$ cat src/rtl/mem_align_unit.sv
// Load/store alignment unit between EX/MEM and the memory stage: passes aligned
// requests through and splits misaligned ones into aligned word loads or byte stores.
package mem_align_pkg;
  localparam int unsigned MA_XLEN = 32;

  typedef struct packed {
    logic               valid;
    logic [MA_XLEN-1:0] addr;
    logic               rw;
    logic [1:0]         rw_size;
    logic [MA_XLEN-1:0] data;
    logic               ld_op_sign;
  } data_req_t;
endpackage

module mem_align_unit
  import mem_align_pkg::*;
#(
  parameter int unsigned XLEN     = 32,
  parameter bit          EN_SPLIT = 1'b1
) (
  input  logic            clk_i,
  input  logic            rst_ni,
  input  logic            flush_i,
  input  data_req_t       ex_data_req_i,
  output data_req_t       mem_data_req_o,
  input  logic            mem_stall_i,
  input  logic [XLEN-1:0] mem_data_i,
  output logic [XLEN-1:0] data_o,
  output logic            stall_o,
  output logic            misalign_o
);

  typedef enum logic [2:0] {IDLE, LD_LO, LD_HI, ST_B, DONE} state_e;

  localparam logic [1:0] SZ_BYTE = 2'b01;
  localparam logic [1:0] SZ_HALF = 2'b10;
  localparam logic [1:0] SZ_WORD = 2'b11;

  state_e          state_q, state_d;
  logic [XLEN-1:0] addr_q, addr_d;
  logic [1:0]      off_q, off_d;
  logic [1:0]      size_q, size_d;
  logic            sign_q, sign_d;
  logic [XLEN-1:0] data_q, data_d;
  logic [1:0]      cnt_q, cnt_d;
  logic [XLEN-1:0] lo_q, lo_d;
  logic [XLEN-1:0] res_q, res_d;

  logic            mis_c;
  logic            busy_c;
  logic            fire_c;
  logic [XLEN-1:0] merged_c;
  logic [XLEN-1:0] ld_res_c;
  logic [7:0]      st_byte_c;
  logic [1:0]      last_c;

  assign mis_c = ex_data_req_i.valid &&
                 ((ex_data_req_i.rw_size == SZ_HALF && ex_data_req_i.addr[0]) ||
                  (ex_data_req_i.rw_size == SZ_WORD && ex_data_req_i.addr[1:0] != 2'b00));

  assign busy_c = (state_q == LD_LO) || (state_q == LD_HI) || (state_q == ST_B);
  assign fire_c = busy_c && !mem_stall_i && !flush_i;

  // Merge the two words and shift the requested bytes down to lane 0.
  assign merged_c  = XLEN'({mem_data_i, lo_q} >> {off_q, 3'b000});
  assign ld_res_c  = (size_q == SZ_HALF) ?
                     {{(XLEN-16){sign_q & merged_c[15]}}, merged_c[15:0]} : merged_c;
  assign st_byte_c = data_q[{cnt_q, 3'b000} +: 8];
  assign last_c    = (size_q == SZ_HALF) ? 2'd1 : 2'd3;

  always_comb begin
    state_d = state_q;
    addr_d  = addr_q;
    off_d   = off_q;
    size_d  = size_q;
    sign_d  = sign_q;
    data_d  = data_q;
    cnt_d   = cnt_q;
    lo_d    = lo_q;
    res_d   = res_q;
    case (state_q)
      IDLE: begin
        if (mis_c && EN_SPLIT) begin
          addr_d  = ex_data_req_i.rw ? ex_data_req_i.addr : {ex_data_req_i.addr[XLEN-1:2], 2'b00};
          off_d   = ex_data_req_i.addr[1:0];
          size_d  = ex_data_req_i.rw_size;
          sign_d  = ex_data_req_i.ld_op_sign;
          data_d  = ex_data_req_i.data;
          cnt_d   = 2'd0;
          res_d   = '0;
          state_d = ex_data_req_i.rw ? ST_B : LD_LO;
        end
      end
      LD_LO: begin
        if (fire_c) begin
          lo_d    = mem_data_i;
          state_d = LD_HI;
        end
      end
      LD_HI: begin
        if (fire_c) begin
          res_d   = ld_res_c;
          state_d = DONE;
        end
      end
      ST_B: begin
        if (fire_c) begin
          cnt_d = cnt_q + 2'd1;
          if (cnt_q == last_c) state_d = DONE;
        end
      end
      DONE:    state_d = IDLE;
      default: state_d = IDLE;
    endcase
    // Flush abandons the sequence and drops any same-cycle completion.
    if (flush_i) begin
      state_d = IDLE;
      cnt_d   = 2'd0;
      lo_d    = '0;
      res_d   = '0;
    end
  end

  always_ff @(posedge clk_i) begin
    if (!rst_ni) begin
      state_q <= IDLE;
      addr_q  <= '0;
      off_q   <= '0;
      size_q  <= '0;
      sign_q  <= 1'b0;
      data_q  <= '0;
      cnt_q   <= '0;
      lo_q    <= '0;
      res_q   <= '0;
    end else begin
      state_q <= state_d;
      addr_q  <= addr_d;
      off_q   <= off_d;
      size_q  <= size_d;
      sign_q  <= sign_d;
      data_q  <= data_d;
      cnt_q   <= cnt_d;
      lo_q    <= lo_d;
      res_q   <= res_d;
    end
  end

  // Outputs are combinational so aligned traffic sees no added latency.
  always_comb begin
    mem_data_req_o = ex_data_req_i;
    data_o         = mem_data_i;
    stall_o        = mem_stall_i;
    misalign_o     = 1'b0;
    if (rst_ni) begin
      case (state_q)
        IDLE: begin
          if (mis_c) begin
            mem_data_req_o.valid = 1'b0;
            if (EN_SPLIT) begin
              stall_o = 1'b1;
            end else begin
              misalign_o = 1'b1;
              stall_o    = 1'b0;
            end
          end
        end
        LD_LO, LD_HI: begin
          mem_data_req_o            = '0;
          mem_data_req_o.valid      = 1'b1;
          mem_data_req_o.rw_size    = SZ_WORD;
          mem_data_req_o.ld_op_sign = sign_q;
          mem_data_req_o.addr       = (state_q == LD_HI) ? addr_q + XLEN'(4) : addr_q;
          stall_o                   = 1'b1;
        end
        ST_B: begin
          mem_data_req_o         = '0;
          mem_data_req_o.valid   = 1'b1;
          mem_data_req_o.rw      = 1'b1;
          mem_data_req_o.rw_size = SZ_BYTE;
          mem_data_req_o.addr    = addr_q + XLEN'(cnt_q);
          mem_data_req_o.data    = {4{st_byte_c}};
          stall_o                = 1'b1;
        end
        DONE: begin
          mem_data_req_o.valid = 1'b0;
          stall_o              = 1'b0;
          data_o               = res_q;
        end
        default: ;
      endcase
      if (flush_i) mem_data_req_o.valid = 1'b0;
    end
  end

endmodule

$ cat config.mk
export PLATFORM = ihp-sg13g2
export DESIGN_NAME = mem_align_unit
export DESIGN_NICKNAME = d
export VERILOG_FILES = /design/src/rtl/mem_align_unit.sv
export SDC_FILE = /design/constraint.sdc
export NUM_CORES = 1
export LEC_CHECK = 0
export ABC_AREA = 1
export ABC_CLOCK_PERIOD_IN_PS = 3480
export BUFFER_PORTS_ARGS = -buffer_cell sg13g2_buf_2
export CAP_MARGIN = 25
export CORE_ASPECT_RATIO = 1.4
export CORE_MARGIN = 18
export CORE_UTILIZATION = 45
export CTS_CLUSTER_SIZE = 8
export DETAILED_ROUTE_END_ITERATION = 16
export GPL_ROUTABILITY_DRIVEN = 0
export GPL_TIMING_DRIVEN = 0
export PLACE_DENSITY = 0.71
export SLEW_MARGIN = 15
export SYNTH_ARGS = -nofsm -noshare
export SYNTH_HDL_FRONTEND = slang
export SYNTH_SLANG_ARGS = --single-unit
$ cat constraint.sdc
create_clock -name clk_i -period 3.48 [get_ports clk_i]
set_clock_uncertainty 0.15 [all_clocks]
set_input_delay 0.174 -clock clk_i [delete_from_list [all_inputs] [get_ports clk_i]]
set_output_delay 0.174 -clock clk_i [all_outputs]
set_load 0.005 [all_outputs]
==> After elaboration in Yosys (flattened, before gate mapping) <==
Index checks and enable logic that the tools add are counted.
{ "classes": {"div": 0, "multipliers": 0, "n_addsub": 3, "n_lt_le_gt_ge": 0, "shift": 2, "n_reduce_logical": 22, "n_bitwise": 2, "n_mux": 27, "eq_ne": 13} }
{ "op_table": {"columns": ["operator", "n"], "rows": [
  ["$mux W32", 6],
  ["$pmux W68 S2", 1],
  ["$mux W69", 1],
  ["$pmux W32 S2", 1],
  ["$shr A64 B5 Y32", 1],
  ["$add A32 B2 Y32", 1],
  ["$add A32 B3 Y32 const B", 1],
  ["$shiftx A32 B6 Y8", 1],
  ["$mux W3", 5],
  ["$pmux W3 S4", 1],
  ["$mux W2", 5],
  ["$ne A2 B2 Y1 const B", 4],
  ["$eq A2 B2 Y1 const B", 3],
  ["$eq A3 B2 Y1 const B", 2],
  ["$pmux W1 S3", 2],
  ["$reduce_and A3 Y1", 2],
  ["$reduce_bool A2 Y1", 3],
  ["$logic_and A1 B1 Y1", 5],
  ["$reduce_and A5 Y1", 1],
  ["$mux W1", 4],
  ["$pmux W2 S2", 1],
  ["$reduce_and A2 Y1", 2],
  ["$reduce_or A2 Y1", 2],
  ["$eq A3 B1 Y1 const B", 1],
  ["10 further kinds", 13]
]} }
{ "word_totals": {"latchBits": 0, "out_inout_bits": 103, "word_cells": 78, "romBits": 0, "ramBits": 0, "ff_bits": 138, "in_bits": 105, "n_memories": 0} }

==> Logic depth before layout (Yosys ltp) <==
Gate-level depths: netlist (run 1).
{ "logic_depth": {"ltp_word": 8, "ltp_mapped": 15, "ltp_nobuf": 15} }

==> Worst setup path after synthesis (run 1) <==
Ideal clock, no wire load.
{ "synth_path": {"kind": "register to output", "start": "register addr_q[3]", "end": "output port mem_data_req_o[64] in the netlist's numbering", "required_ns": 3.156, "slack_ns": 2.035, "stages_incl_launch_ff": 10, "arrival_time_ns": 1.121, "path_buffers": 1, "path_cell_list": "dfrbpq_1 > nand2_1 > nor3_2 > nand4_1 > buf_4 > nor3_2 > nand3_1 > nand2_1 > nand3_1 > nand2_1"} }
{ "synth_rtl": {"columns": ["element", "line", "rtl"], "rows": [
  ["start: declaration", "41", "logic [XLEN-1:0] addr_q, addr_d;"],
  ["start signal: assignment", "138", "addr_q <= addr_d;"],
  ["end: declaration", "26", "output data_req_t mem_data_req_o,"]
]} }

==> results of run 1 <==
-- state kept, by name (all words and copies together), names as in the netlist --
name and flops:
lo_q 32, state_q 3, cnt_q 2, off_q 2, size_q 2, res_q 32, sign_q 1, addr_q 32
data_q 32
-- worst register-to-register path: cells and delay by family, from the launching register on --
family,cells,stage delay (ns)
AO/OA/AOI/OAI,3,0.38
buffers and inverters,9,1.21
flip-flops,1,0.19
AND/OR/NAND/NOR,3,0.28
-- power by group --
| group | total (µW) | internal, µW | switching (µW) |
|---|---|---|---|
| sequential | 2240 | 2220 | 21.9 |
| combinational | 518 | 226 | 291 |
| clock | 1980 | 1370 | 610 |
| total | 4740 | 3820 | 923 |
-- final timing paths --
| path | to | slack, ns | cells after the start | start |
|---|---|---|---|---|
| worst max-delay path | mem_data_req_o[65] | 0.80 | 14 | state_q[1]$_SDFFE_PP0P_ |
| worst min-delay path | cnt_q[0]$_SDFFE_PP0P_ | 0.02 | 4 | mem_stall_i |
| worst max register to register | res_q[14]$_SDFFE_PP0P_ | 1.14 | 15 | state_q[1]$_SDFFE_PP0P_ |
| worst min register to register | data_q[9]$_SDFFE_PN0P_ | 0.14 | 2 | data_q[9]$_SDFFE_PN0P_ |
-- cell families after synthesis --
group | Yosys count
AO/OA/AOI/OAI | 524
XOR/XNOR | 16
buffers and inverters | 281
flip-flops | 138
multiplexers | 11
other | 2
AND/OR/NAND/NOR | 387
-- cell type report --
class	instances	share of cell area
flip-flops and latches	138	0.2843
plain buffers	98	0.03357
multi-input cells	938	0.3546
tie cells	139	0.04243
inverters	183	0.04235
clock inverters	10	0.002289
repair buffers	398	0.1772
clock buffers	49	0.06326
-- timing repair --
item,CTS,global route
hold buffers,105,0
setup endpoints to repair,0,0
endpoints found under the hold margin,101,0
-- through the flow --
step | util | hold WS, ns | instances
global route | 0.6405 | 0.01866 | 1953
global placement | 0.5351 | 0.1305 | 1701
finish | 0.6405 | 0.02382 | 1953
CTS | 0.6405 | 0.02031 | 1953
floorplan | - | 0.1168 | 1496
detailed placement | 0.5523 | 0.1355 | 1789
-- metal layers --
layer / GRT usage / wire length, µm / share of wire
Metal2: 0.3603 / 26630 / 0.48
Metal3: 0.1922 / 22230 / 0.40
Metal4: 0.02154 / 6644 / 0.12
Metal5: 0 / 32 / 0.00058
-- cell usage in the layout, fill, tap and decap left out, types with 3 or more instances in the layout --
cell type             netlist  layout
sg13g2_a21o_1               9       9
sg13g2_a21oi_1            241     241
sg13g2_a221oi_1             3       3
sg13g2_a22oi_1              7       7
sg13g2_buf_1               76     164
sg13g2_buf_16               0      16
sg13g2_buf_2               15     220
sg13g2_buf_4                6       6
sg13g2_buf_8                1      34
sg13g2_dfrbpq_1           138     138
sg13g2_dlygate4sd3_1        0     105
sg13g2_inv_1              179     189
sg13g2_inv_2                3       3
sg13g2_mux2_1              11      11
sg13g2_nand2_1            175     175
sg13g2_nand2_2              6       6
sg13g2_nand2b_1            21      21
sg13g2_nand3_1             65      65
sg13g2_nand3b_1             5       5
sg13g2_nand4_1              6       6
sg13g2_nor2_1              67      67
sg13g2_nor2b_1              7       7
sg13g2_nor3_1              17      17
sg13g2_nor3_2               6       6
sg13g2_nor4_1               5       5
sg13g2_o21ai_1            263     263
sg13g2_tiehi                1     138
sg13g2_xnor2_1             16      16
==> impl_summary.log, run 1 <==
[metrics] count of inserted antenna diode cells: 0
[metrics] Cell Pwr Density: 199.5 mW/mm²
[metrics] count of standard-cell rows: 60
[metrics] upper clock frequency limit: 373.2 MHz
[metrics] largest area contributor in the synthesized netlist: sg13g2_dfrbpq_1
[metrics] DR iter-0 viols: 1100
[metrics] dominant combinational cell family by area after synthesis: compound AO/OA/AOI/OAI gates
[metrics] count of endpoints failing setup in the final report: 0
[metrics] Worst slew margin: 0.8634
[metrics] DRC viols: 0
[metrics] CTS Buf Count: 49
[metrics] crit path buf inv count: 9
[metrics] number of antenna violations at the first check in global routing: 0
[metrics] count of pins on the block boundary: 208
[metrics] CP Class: reg -> out
[metrics] class of the most critical hold timing path: in -> reg
[metrics] Total Power: 4744 µW
[metrics] peak supply drop: 3.530 mV
[metrics] Design Area, Final: 0.02378 mm²
[metrics] predominant post-synthesis flop cell: sg13g2_dfrbpq_1
[metrics] area of the mapped netlist: 0.01701 mm²
[metrics] number of buffers on the longest clock path: 3
[metrics] final wirelength: 55.54 mm
[metrics] Unique masters post-synth: 33
[metrics] Setup Total Neg Slack: 0 ns
[metrics] slowest cell on the critical path: sg13g2_buf_1
[metrics] cell leakage power: 0.9862 µW
[metrics] actual slew at the worst max-slew pin: 0.3425 ns
[metrics] sequential-to-total area share from yosys stat: 0.3974
[metrics] Die Span X: 200.3 µm
[metrics] number of clock sinks: 138
[metrics] max-slew violation total from the final report: 0
[metrics] Clock Root Buffer: sg13g2_buf_8
[metrics] final layout net count: 2050
[metrics] largest net degree at the start of global routing: 17
[metrics] post-synthesis cell count: 1359
[metrics] Reg clk slew, reported paths: 0.03 ns
[metrics] count of buffers from port buffering: 205
[metrics] count of nets left with antenna violations after detail routing: 0
[metrics] post-route worst setup slack: 0.8006 ns
[metrics] routed wire length per instance: 28.44 µm
[metrics] most common cell in the synthesized netlist: sg13g2_o21ai_1
[metrics] later-pin clock latency in the skew report: 0.37 ns
[metrics] cell repeated most along the worst path: sg13g2_buf_2
[metrics] total half-perimeter wirelength after legalization and detailed placement: 44.58 mm
[metrics] post-route minimum period: 2.679 ns
[metrics] global-route wire length before repair: 82.33 mm
[metrics] simple-gate share of the synthesized area: 0.1869
[metrics] Gates resized, CTS repair: 0
[metrics] sequential cell area: 0.006760 mm²
[metrics] number of H-tree branching levels: 5
[metrics] total overflow reported by the global router: 0
[metrics] max-fanout violation count: 1
[metrics] violations in the final reports: fanout limit
[metrics] CTS tree: built
[metrics] filler cell count: 1947
[metrics] initial cell density of the core: 0.4583
[metrics] multi-input gate area in the final layout: 0.008432 mm²
[metrics] main area contributors after synthesis: sg13g2_dfrbpq_1, sg13g2_o21ai_1, sg13g2_a21oi_1
[metrics] Pre-Repair DR Iteration Count: 5
[metrics] status: complete, but fails checks
[metrics] xor/xnor cell area share of the yosys netlist: 0.01365
[metrics] total number of tap cells: 0
[metrics] endpoint type of the worst setup path: output pin
[metrics] arrival time worst endpoint: 2.36 ns
[metrics] leading post-synthesis cells by instance count: sg13g2_o21ai_1, sg13g2_a21oi_1, sg13g2_inv_1
[metrics] critical-path cell list: inv_1 -> nor2_1 -> inv_1 -> nor2_1 -> buf_2 -> buf_1 -> o21ai_1 -> buf_2 -> inv_2 -> buf_2 -> buf_1 -> a21oi_1 -> nand2_1 -> buf_2
[metrics] number of global-route vias before repair: 11300
[metrics] crit share post-route: 0.7699
[metrics] setup repair after global routing missed its margin: no
[metrics] count of maximum capacitance violations: 0
[metrics] final hold violation count: 0
[metrics] post-DR vias/cell: 6.084
[metrics] Placed Area: 0.02050 mm²
[metrics] Worst Path Max Fanout: 8
[metrics] Max stage delay on crit path: 0.25 ns
[metrics] family with the most delay on the worst path: buffers and inverters
[metrics] placeable core area: 0.03712 mm²
[metrics] worst endpoint required time: 3.16 ns
[metrics] post-synthesis to final-layout area growth: 39.77%
[metrics] mean instance size in the synthesized netlist: 12.52 µm²
[metrics] share of cells above drive strength 1: 0.1516
[metrics] flops & latches, synth: 138
[metrics] Compound-Gate Fraction of Synth Area: 0.2834
[metrics] Synth warnings: 1
[metrics] Post-Place Setup Slack: 1.201 ns
[metrics] die outline area: 0.05330 mm²
[metrics] aggregate global-route resource usage: 0.1386
[metrics] Die Height: 266.1 µm
[metrics] sort of element at the start of the critical path: flop
[metrics] area share of the largest cell type after synthesis: 0.3974
[metrics] number of buffers inserted by post-CTS setup repair: 0
[metrics] portion of netlist area occupied by mux cells: 0.01173
[metrics] vias post-DR: 11880
Power figures use the tool's default switching activity.
==> run 2, diff against run 1 <==
--- a/config.mk
+++ b/config.mk
@@ -6,7 +6,7 @@
 export NUM_CORES = 1
 export LEC_CHECK = 0
 export ABC_AREA = 1
-export ABC_CLOCK_PERIOD_IN_PS = 3480
+export ABC_CLOCK_PERIOD_IN_PS = 2600
 export BUFFER_PORTS_ARGS = -buffer_cell sg13g2_buf_2
 export CAP_MARGIN = 25
 export CORE_ASPECT_RATIO = 1.4
==> constraint.sdc (replaced) <==
create_clock -name clk_i -period 2.6 [get_ports clk_i]
set_clock_uncertainty 0.15 [all_clocks]
set_input_delay 0.13 -clock clk_i [delete_from_list [all_inputs] [get_ports clk_i]]
set_output_delay 0.13 -clock clk_i [all_outputs]
set_load 0.005 [all_outputs]
==> run 2 against run 1 <==
  * The flow still finishes with violations (fanout limit)
  * Die area is the same
  * Global-route usage is essentially flat
  * First-iteration DRC count grew 0.18%
  * Combinational power grew 35%
  * Flip-flop and latch count is the same
  * Sequential share of layout area shrank 0.093 points
  * Final cell count grew 0.20%
  * Hold slack gained 0.029 ns
  * Worst setup slack lost 0.67 ns
  * Routed wire length grew 0.33%
==> impl_summary.log, run 2 (synthesis results as in run 1) <==
[metrics] vias post-DR: 11920 (+0.30%)
[metrics] Post-Place Setup Slack: 0.3361 ns (-0.8649 ns)
[metrics] Worst Path Max Fanout: 8 (unchanged)
[metrics] WL Metal4: 6.166 mm (-7.2%)
[metrics] post-synthesis to final-layout area growth: 40.23%
[metrics] cell leakage power: 0.9827 µW (-0.35%)
[metrics] largest net degree at the start of global routing: 17 (unchanged)
[metrics] violations in the final reports: fanout limit
[metrics] most common cell after layout, fill and taps aside: sg13g2_o21ai_1
[metrics] total routed wire length on the Metal2 layer: 27.20 mm (+2.1%)
[metrics] number of H-tree branching levels: 5 (unchanged)
[metrics] aggregate global-route resource usage: 0.1388 (+0.0001649)
[metrics] Die Span X: 200.3 µm (unchanged)
[metrics] number of buffers inserted by post-CTS setup repair: 0 (unchanged)
[metrics] number of antenna violations at the first check in global routing: 0 (unchanged)
[metrics] count of maximum capacitance violations: 0 (unchanged)
[metrics] total half-perimeter wirelength after legalization and detailed placement: 44.58 mm (unchanged)
[metrics] peak supply drop: 4.735 mV (+34%)
[metrics] post-route worst setup slack: 0.1322 ns (-0.6684 ns)
[metrics] family with the most delay on the worst path: buffers and inverters
[metrics] Cell Pwr Density: 266.6 mW/mm² (+34%)
[metrics] CP Class: reg -> out
[metrics] final wirelength: 55.72 mm (+0.33%)
[metrics] actual slew at the worst max-slew pin: 0.3507 ns (+0.008166 ns)
[metrics] setup repair after global routing missed its margin: no
[metrics] class of the most critical hold timing path: in -> reg
[metrics] cell repeated most along the worst path: sg13g2_buf_2
[metrics] CTS tree: built
[metrics] most crowded layer after global routing: Metal2
[metrics] global-route wire length before repair: 82.45 mm (+0.15%)
[metrics] endpoint type of the worst setup path: output pin
[metrics] Post-Layout Cell Count: 1957 (+0.20%)
[metrics] Metal4 usage: 0.02121 (-0.0003301)
[metrics] filler cell count: 1943 (-0.21%)
[metrics] crit path buf inv count: 8 (-1)
[metrics] die outline area: 0.05330 mm² (unchanged)
[metrics] count of endpoints failing setup in the final report: 0 (unchanged)
[metrics] final hold violation count: 0 (unchanged)
[metrics] total overflow reported by the global router: 0 (unchanged)
[metrics] count of inserted antenna diode cells: 0 (unchanged)
[metrics] sort of element at the start of the critical path: flop
[metrics] CTS Buf Count: 49 (unchanged)
[metrics] max-slew violation total from the final report: 0 (unchanged)
[metrics] later-pin clock latency in the skew report: 0.37 ns (about the same)
[metrics] Reg clk slew, reported paths: 0.03 ns (about the same)
[metrics] post-route minimum period: 2.468 ns
[metrics] number of clock sinks: 138 (unchanged)
[metrics] count of nets left with antenna violations after detail routing: 0 (unchanged)
[metrics] Clock Root Buffer: sg13g2_buf_8
[metrics] status: complete, but fails checks
[metrics] placeable core area: 0.03712 mm² (unchanged)
[metrics] number of buffers on the longest clock path: 3 (unchanged)
[metrics] GR Metal3 Demand/Resource: 0.1924 (about the same)
[metrics] placed instance count: 1789 (unchanged)
[metrics] initial cell density of the core: 0.4583 (unchanged)
[metrics] number of global-route vias before repair: 11310 (+0.16%)
[metrics] Pre-Repair DR Iteration Count: 6 (+1)
[metrics] DR iter-0 viols: 1102 (+0.18%)
[metrics] max-fanout violation count: 1 (unchanged)
[metrics] final layout net count: 2054 (+0.20%)
[metrics] post-DR vias/cell: 6.090 (about the same)
[metrics] routed wire length per instance: 28.47 µm (+0.13%)
[metrics] worst endpoint required time: 2.32 ns (-0.84 ns)
[metrics] count of standard-cell rows: 60 (unchanged)
[metrics] share of cells above drive strength 1: 0.1543 (+0.002756)
[metrics] Metal3 wire length: 22.20 mm (-0.13%)
[metrics] arrival time worst endpoint: 2.19 ns (-0.17 ns)
[metrics] Setup Total Neg Slack: 0 ns (unchanged)
[metrics] DRC viols: 0 (unchanged)
[metrics] crit share post-route: 0.9491
[metrics] critical-path cell list: inv_1 -> nor2_1 -> inv_1 -> nor2_1 -> buf_2 -> buf_2 -> o21ai_1 -> buf_2 -> buf_1 -> buf_1 -> o21ai_1 -> buf_2
[metrics] Worst slew margin: 0.8601 (-0.003256)
[metrics] commonest non-fill, non-tap cells in the layout: sg13g2_o21ai_1, sg13g2_a21oi_1, sg13g2_buf_2
[metrics] count of pins on the block boundary: 208 (unchanged)
[metrics] slowest cell on the critical path: sg13g2_o21ai_1
[metrics] Die Height: 266.1 µm (unchanged)
[metrics] total number of tap cells: 0 (unchanged)
[metrics] Metal2 Usage GRT: 0.3612 (+0.0009079)
[metrics] upper clock frequency limit: 405.2 MHz
[metrics] count of buffers from port buffering: 205 (unchanged)
[metrics] Max stage delay on crit path: 0.26 ns (about the same)
[metrics] Total Power: 6360 µW (+34%)
[metrics] Finished Core Util: 0.6426 (+0.002102)
## run 2: changes by cell type in the layout (fill, tap and decap cells not counted)
cell / previous run / this run
sg13g2_dlygate4sd3_1: 105 / 109
sg13g2_buf_1: 164 / 159
sg13g2_nor2_2: 2 / 3
sg13g2_nor2_1: 67 / 66
sg13g2_buf_2: 220 / 225
## run 2: path summary, 6_finish.rpt
kind	cells past startpoint	endpoint	slack (ns)	start
max	12	mem_data_req_o[36]	0.13	state_q[1]$_SDFFE_PP0P_
min	6	res_q[1]$_SDFFE_PP0P_	0.05	flush_i
max reg2reg	15	res_q[14]$_SDFFE_PP0P_	0.38	state_q[1]$_SDFFE_PP0P_
min reg2reg	2	data_q[9]$_SDFFE_PN0P_	0.14	data_q[9]$_SDFFE_PN0P_
## run 2: metrics by stage
stage               instance area, µm²  hold WS, ns
floorplan                        18010      0.08992
global placement                 19870       0.1305
detailed placement               20500       0.1355
CTS                              23840      0.02839
global route                     23860      0.04986
finish                           23860      0.05269
## run 2: worst reg2reg max path, stage by stage (launching register included)
cell,delay (ns)
sg13g2_dfrbpq_1,0.20
sg13g2_inv_1,0.06
sg13g2_nor2_1,0.06
sg13g2_inv_1,0.07
sg13g2_nor2_1,0.14
sg13g2_buf_2,0.15
sg13g2_buf_2,0.17
sg13g2_a21oi_2,0.16
sg13g2_nand2_1,0.06
sg13g2_buf_2,0.15
sg13g2_inv_4,0.06
sg13g2_buf_1,0.17
sg13g2_buf_4,0.13
sg13g2_buf_1,0.16
sg13g2_o21ai_1,0.13
sg13g2_a21oi_1,0.05
## run 2: final cells by class
type / instances / area (µm²) / area share
plain buffers: 98 / 798.3 / 0.03347
clock inverters: 10 / 54.43 / 0.002282
inverters: 183 / 1007 / 0.04221
multi-input cells: 938 / 8435 / 0.3536
repair buffers: 402 / 4287 / 0.1797
flip-flops and latches: 138 / 6760 / 0.2834
clock buffers: 49 / 1504 / 0.06305
tie cells: 139 / 1009 / 0.04229
## run 2: layer usage
metal,vias to the layer above,share of wire
Metal5,-,0.0029
Metal3,722,0.40
Metal2,5473,0.49
Metal4,25,0.11
Metal1,5699,-
## run 2: power breakdown
part,internal [µW],switching [µW]
Clock,1830,823
Sequential,2970,29.5
Combinational,307,391
Total,5120,1240
## run 2: repair_timing
item                                    in CTS  in global routing
pin swaps                                    0                  0
endpoints found under the setup margin       1                 30
hold endpoints to repair                   103                  0
gates resized for setup                      1                  5
hold buffers                               109                  0
==> run 3, diff against run 2 <==
--- a/config.mk
+++ b/config.mk
@@ -5,13 +5,12 @@
 export SDC_FILE = /design/constraint.sdc
 export NUM_CORES = 1
 export LEC_CHECK = 0
-export ABC_AREA = 1
 export ABC_CLOCK_PERIOD_IN_PS = 2600
 export BUFFER_PORTS_ARGS = -buffer_cell sg13g2_buf_2
 export CAP_MARGIN = 25
-export CORE_ASPECT_RATIO = 1.4
 export CORE_MARGIN = 18
 export CORE_UTILIZATION = 45
+export CTS_CLUSTER_DIAMETER = 30
 export CTS_CLUSTER_SIZE = 8
 export DETAILED_ROUTE_END_ITERATION = 16
 export GPL_ROUTABILITY_DRIVEN = 0
==> run 3 against run 2 <==
  * The flow still finishes with violations (fanout limit)
  * Global-route usage decreased by 0.76 points
  * Non-clock buffer count is 36 higher
  * Synthesized cell count down 14%
  * Synthesized area is 5.9% higher
  * Clock power about the same
  * First-iteration DRC count fell by 14%
  * Die area increased by 4.5%
  * Largest cell class unchanged
  * Routed wire length grew 0.31%
==> impl_summary.log, run 3 <==
[metrics] routed wire length per instance: 31.71 µm (+11%)
[metrics] post-synthesis to final-layout area growth: 37.36%
[metrics] sequential-to-total area share from yosys stat: 0.3754 (-0.02199)
[metrics] final hold violation count: 0 (unchanged)
[metrics] total number of tap cells: 0 (unchanged)
[metrics] number of H-tree branching levels: 5 (unchanged)
[metrics] count of inserted antenna diode cells: 0 (unchanged)
[metrics] largest area contributor in the synthesized netlist: sg13g2_dfrbpq_1
[metrics] max-slew violation total from the final report: 0 (unchanged)
[metrics] final layout net count: 1860 (-9.4%)
[metrics] Hold Path Stages: 4 (-2)
[metrics] commonest non-fill, non-tap cells in the layout: sg13g2_buf_2, sg13g2_nand2_1, sg13g2_buf_1
[metrics] Cell Pwr Density: 253.3 mW/mm² (-5.0%)
[metrics] DRC viols: 0 (unchanged)
[metrics] largest net degree at the start of global routing: 17 (unchanged)
[metrics] max-fanout violation count: 1 (unchanged)
[metrics] Hold EP: cnt_q[0]$_SDFFE_PP0P_
[metrics] total half-perimeter wirelength after legalization and detailed placement: 42.74 mm (-4.1%)
[metrics] count of pins on the block boundary: 208 (unchanged)
[metrics] number of buffers inserted by post-CTS setup repair: 0 (unchanged)
[metrics] minimum setup slack among reg-to-reg paths: 0.48 ns (+0.10 ns)
[metrics] Die Span X: 236.1 µm (+18%)
[metrics] post-DR vias/cell: 6.206 (+1.9%)
[metrics] Hold Slack: 0.01581 ns (-0.03688 ns)
[metrics] cell leakage power: 1.074 µW (+9.3%)
[metrics] global-route wire length before repair: 82.89 mm (+0.53%)
[metrics] number of antenna violations at the first check in global routing: 0 (unchanged)
[metrics] final wirelength: 55.90 mm (+0.31%)
[metrics] endpoint of the worst-slack reg-to-reg timing path: res_q[10]$_SDFFE_PP0P_
[metrics] count of endpoints failing setup in the final report: 0 (unchanged)
[metrics] Setup Total Neg Slack: 0 ns (unchanged)
[metrics] share of cells above drive strength 1: 0.1997 (+0.04534)
[metrics] endpoint type of the worst setup path: output pin
[metrics] predominant post-synthesis flop cell: sg13g2_dfrbpq_1
[metrics] arrival time worst endpoint: 2.15 ns (-0.04 ns)
[metrics] Reg clk slew, reported paths: 0.03 ns (about the same)
[metrics] leading post-synthesis cells by instance count: sg13g2_nand2_1, sg13g2_dfrbpq_1, sg13g2_a21oi_1
[metrics] Die Height: 236.1 µm (-11%)
[metrics] aggregate global-route resource usage: 0.1312 (-0.007562)
[metrics] startpoint of the worst register-to-register path: off_q[0]$_SDFFE_PN0P_
[metrics] Post-Place Setup Slack: 0.4290 ns (+0.09293 ns)
[metrics] Worst Path Max Fanout: 8 (unchanged)
[metrics] most common cell after layout, fill and taps aside: sg13g2_buf_2
[metrics] CTS Buf Count: 49 (unchanged)
[metrics] actual slew at the worst max-slew pin: 0.4477 ns (+0.09696 ns)
[metrics] later-pin clock latency in the skew report: 0.37 ns (about the same)
[metrics] count of buffers from port buffering: 204 (-0.49%)
[metrics] peak supply drop: 5.113 mV (+8.0%)
[metrics] number of global-route vias before repair: 10930 (-3.4%)
[metrics] Placed Area: 0.02149 mm² (+4.8%)
[metrics] CP Class: reg -> out
[metrics] Clock Root Buffer: sg13g2_buf_8
[metrics] Unique masters post-synth: 38 (+15%)
[metrics] Synth warnings: 1 (unchanged)
[metrics] post-route worst setup slack: 0.1746 ns (+0.04237 ns)
[metrics] depth of the worst register-to-register path: 8 (-7)
[metrics] upper clock frequency limit: 412.3 MHz (+1.7%)
[metrics] die outline area: 0.05572 mm² (+4.5%)
[metrics] DR iter-0 viols: 944 (-14%)
[metrics] count of standard-cell rows: 52 (-13%)
[metrics] CTS tree: built
[metrics] mean instance size in the synthesized netlist: 15.37 µm² (+23%)
[metrics] post-route minimum period: 2.425 ns (-0.04237 ns)
[metrics] worst endpoint required time: 2.32 ns (about the same)
[metrics] status: complete, but fails checks
[metrics] launch point of the worst hold path: mem_stall_i
[metrics] number of clock sinks: 138 (unchanged)
[metrics] setup repair after global routing missed its margin: no
[metrics] Total Power: 6266 µW (-1.5%)
[metrics] flops & latches, synth: 138 (unchanged)
[metrics] area of the mapped netlist: 0.01801 mm² (+5.9%)
[metrics] sort of element at the start of the critical path: flop
[metrics] violations in the final reports: fanout limit
[metrics] Worst slew margin: 0.8215 (-0.03867)
[metrics] most common cell in the synthesized netlist: sg13g2_nand2_1
[metrics] post-synthesis cell count: 1172 (-14%)
[metrics] class of the most critical hold timing path: in -> reg
[metrics] main area contributors after synthesis: sg13g2_dfrbpq_1, sg13g2_mux4_1, sg13g2_nand2_1
[metrics] count of maximum capacitance violations: 0 (unchanged)
[metrics] count of nets left with antenna violations after detail routing: 0 (unchanged)
[metrics] number of buffers on the longest clock path: 3 (unchanged)
[metrics] Pre-Repair DR Iteration Count: 5 (-1)
[metrics] placeable core area: 0.03925 mm² (+5.7%)
[metrics] Design Area, Final: 0.02474 mm² (+3.7%)
[metrics] initial cell density of the core: 0.4589 (+0.0005972)
[metrics] area share of the largest cell type after synthesis: 0.3754 (-0.02199)
[metrics] crit share post-route: 0.9328 (-0.01630)
[metrics] vias post-DR: 10940 (-8.2%)
[metrics] total overflow reported by the global router: 0 (unchanged)
-- run 3: changes by cell type after synthesis, sizes merged, moves of 22 or more --
| cell | change |
|---|---|
| inv | -167 |
| a22oi | +40 |
| o21ai | -226 |
| nand2b | +65 |
| nand3 | -35 |
| nor4 | +22 |
| mux2 | +33 |
| buf | +43 |
| nand4 | +25 |
| a21oi | -122 |
| mux4 | +40 |
| a21o | +50 |
-- run 3: how the worst max path moves through the flow --
stage,depth (start not counted),start,to,slack (ns)
2_1_floorplan,8,cnt_q[0]$_SDFFE_PP0P_,mem_data_req_o[66],1.15
3_3_place_gp,8,cnt_q[0]$_SDFFE_PP0P_,mem_data_req_o[61],0.82
3_5_place_dp,11,state_q[2]$_SDFFE_PP0P_,mem_data_req_o[36],0.43
4_1_cts,11,state_q[2]$_SDFFE_PP0P_,mem_data_req_o[36],0.01
5_1_grt,10,state_q[1]$_SDFFE_PP0P_,data_o[5],0.03
6_report,10,state_q[2]$_SDFFE_PP0P_,mem_data_req_o[64],0.17
-- run 3: area by class of cell --
type	instances	area, µm²
Buffer	141	1377
Sequential cell	138	6760
Multi-Input combinational cell	875	9771
Fill cell	2029	14510
Clock inverter	10	54.43
Inverter	16	87.09
Tie cell	139	1009
Clock buffer	49	1504
Timing Repair Buffer	395	4175
-- run 3: what timing repair did --
| item | 4_1_cts | 5_1_grt |
|---|---|---|
| endpoints found under the setup margin | 0 | 8 |
| resized for setup | 0 | 2 |
| hold buffers | 103 | 0 |
| endpoints found under the hold margin | 109 | 0 |
-- run 3: where the power goes --
part | switching, µW | internal (µW) | total (µW)
logic | 313 | 338 | 651
registers | 13.1 | 2930 | 2940
clock network | 836 | 1840 | 2670
-- run 3: metal layers --
metal,wire (µm),share of wire,GRT usage
Metal5,122,0.0022,0
Metal4,3422,0.061,0.004145
Metal3,24750,0.44,0.2102
Metal2,27600,0.49,0.3220
-- run 3: cells by family after synthesis --
group / synth area share
and+or+nand+nor: 0.2468
AOI/OAI and AO/OA: 0.1539
buffers and inverters: 0.08131
xor gates and xnor gates: 0.01290
muxes: 0.1290
DFF: 0.3754
other: 0.0008060
-- run 3: metrics by stage --
stage | utilization | cells
after floorplan | - | 1309
after global placement | 0.5313 | 1513
after detailed placement | 0.5476 | 1601
after CTS | 0.6302 | 1763
after global routing | 0.6303 | 1763
final | 0.6303 | 1763
-- run 3: critical path, cell delays in order (launching register included) --
cell             delay (ns)
sg13g2_dfrbpq_1        0.18
sg13g2_buf_2           0.09
sg13g2_buf_1           0.16
sg13g2_nor2b_2         0.13
sg13g2_nand4_1         0.28
sg13g2_buf_4           0.16
sg13g2_buf_1           0.19
sg13g2_nor4_2          0.23
sg13g2_mux2_1          0.15
sg13g2_nand3_1         0.10
sg13g2_buf_2           0.11
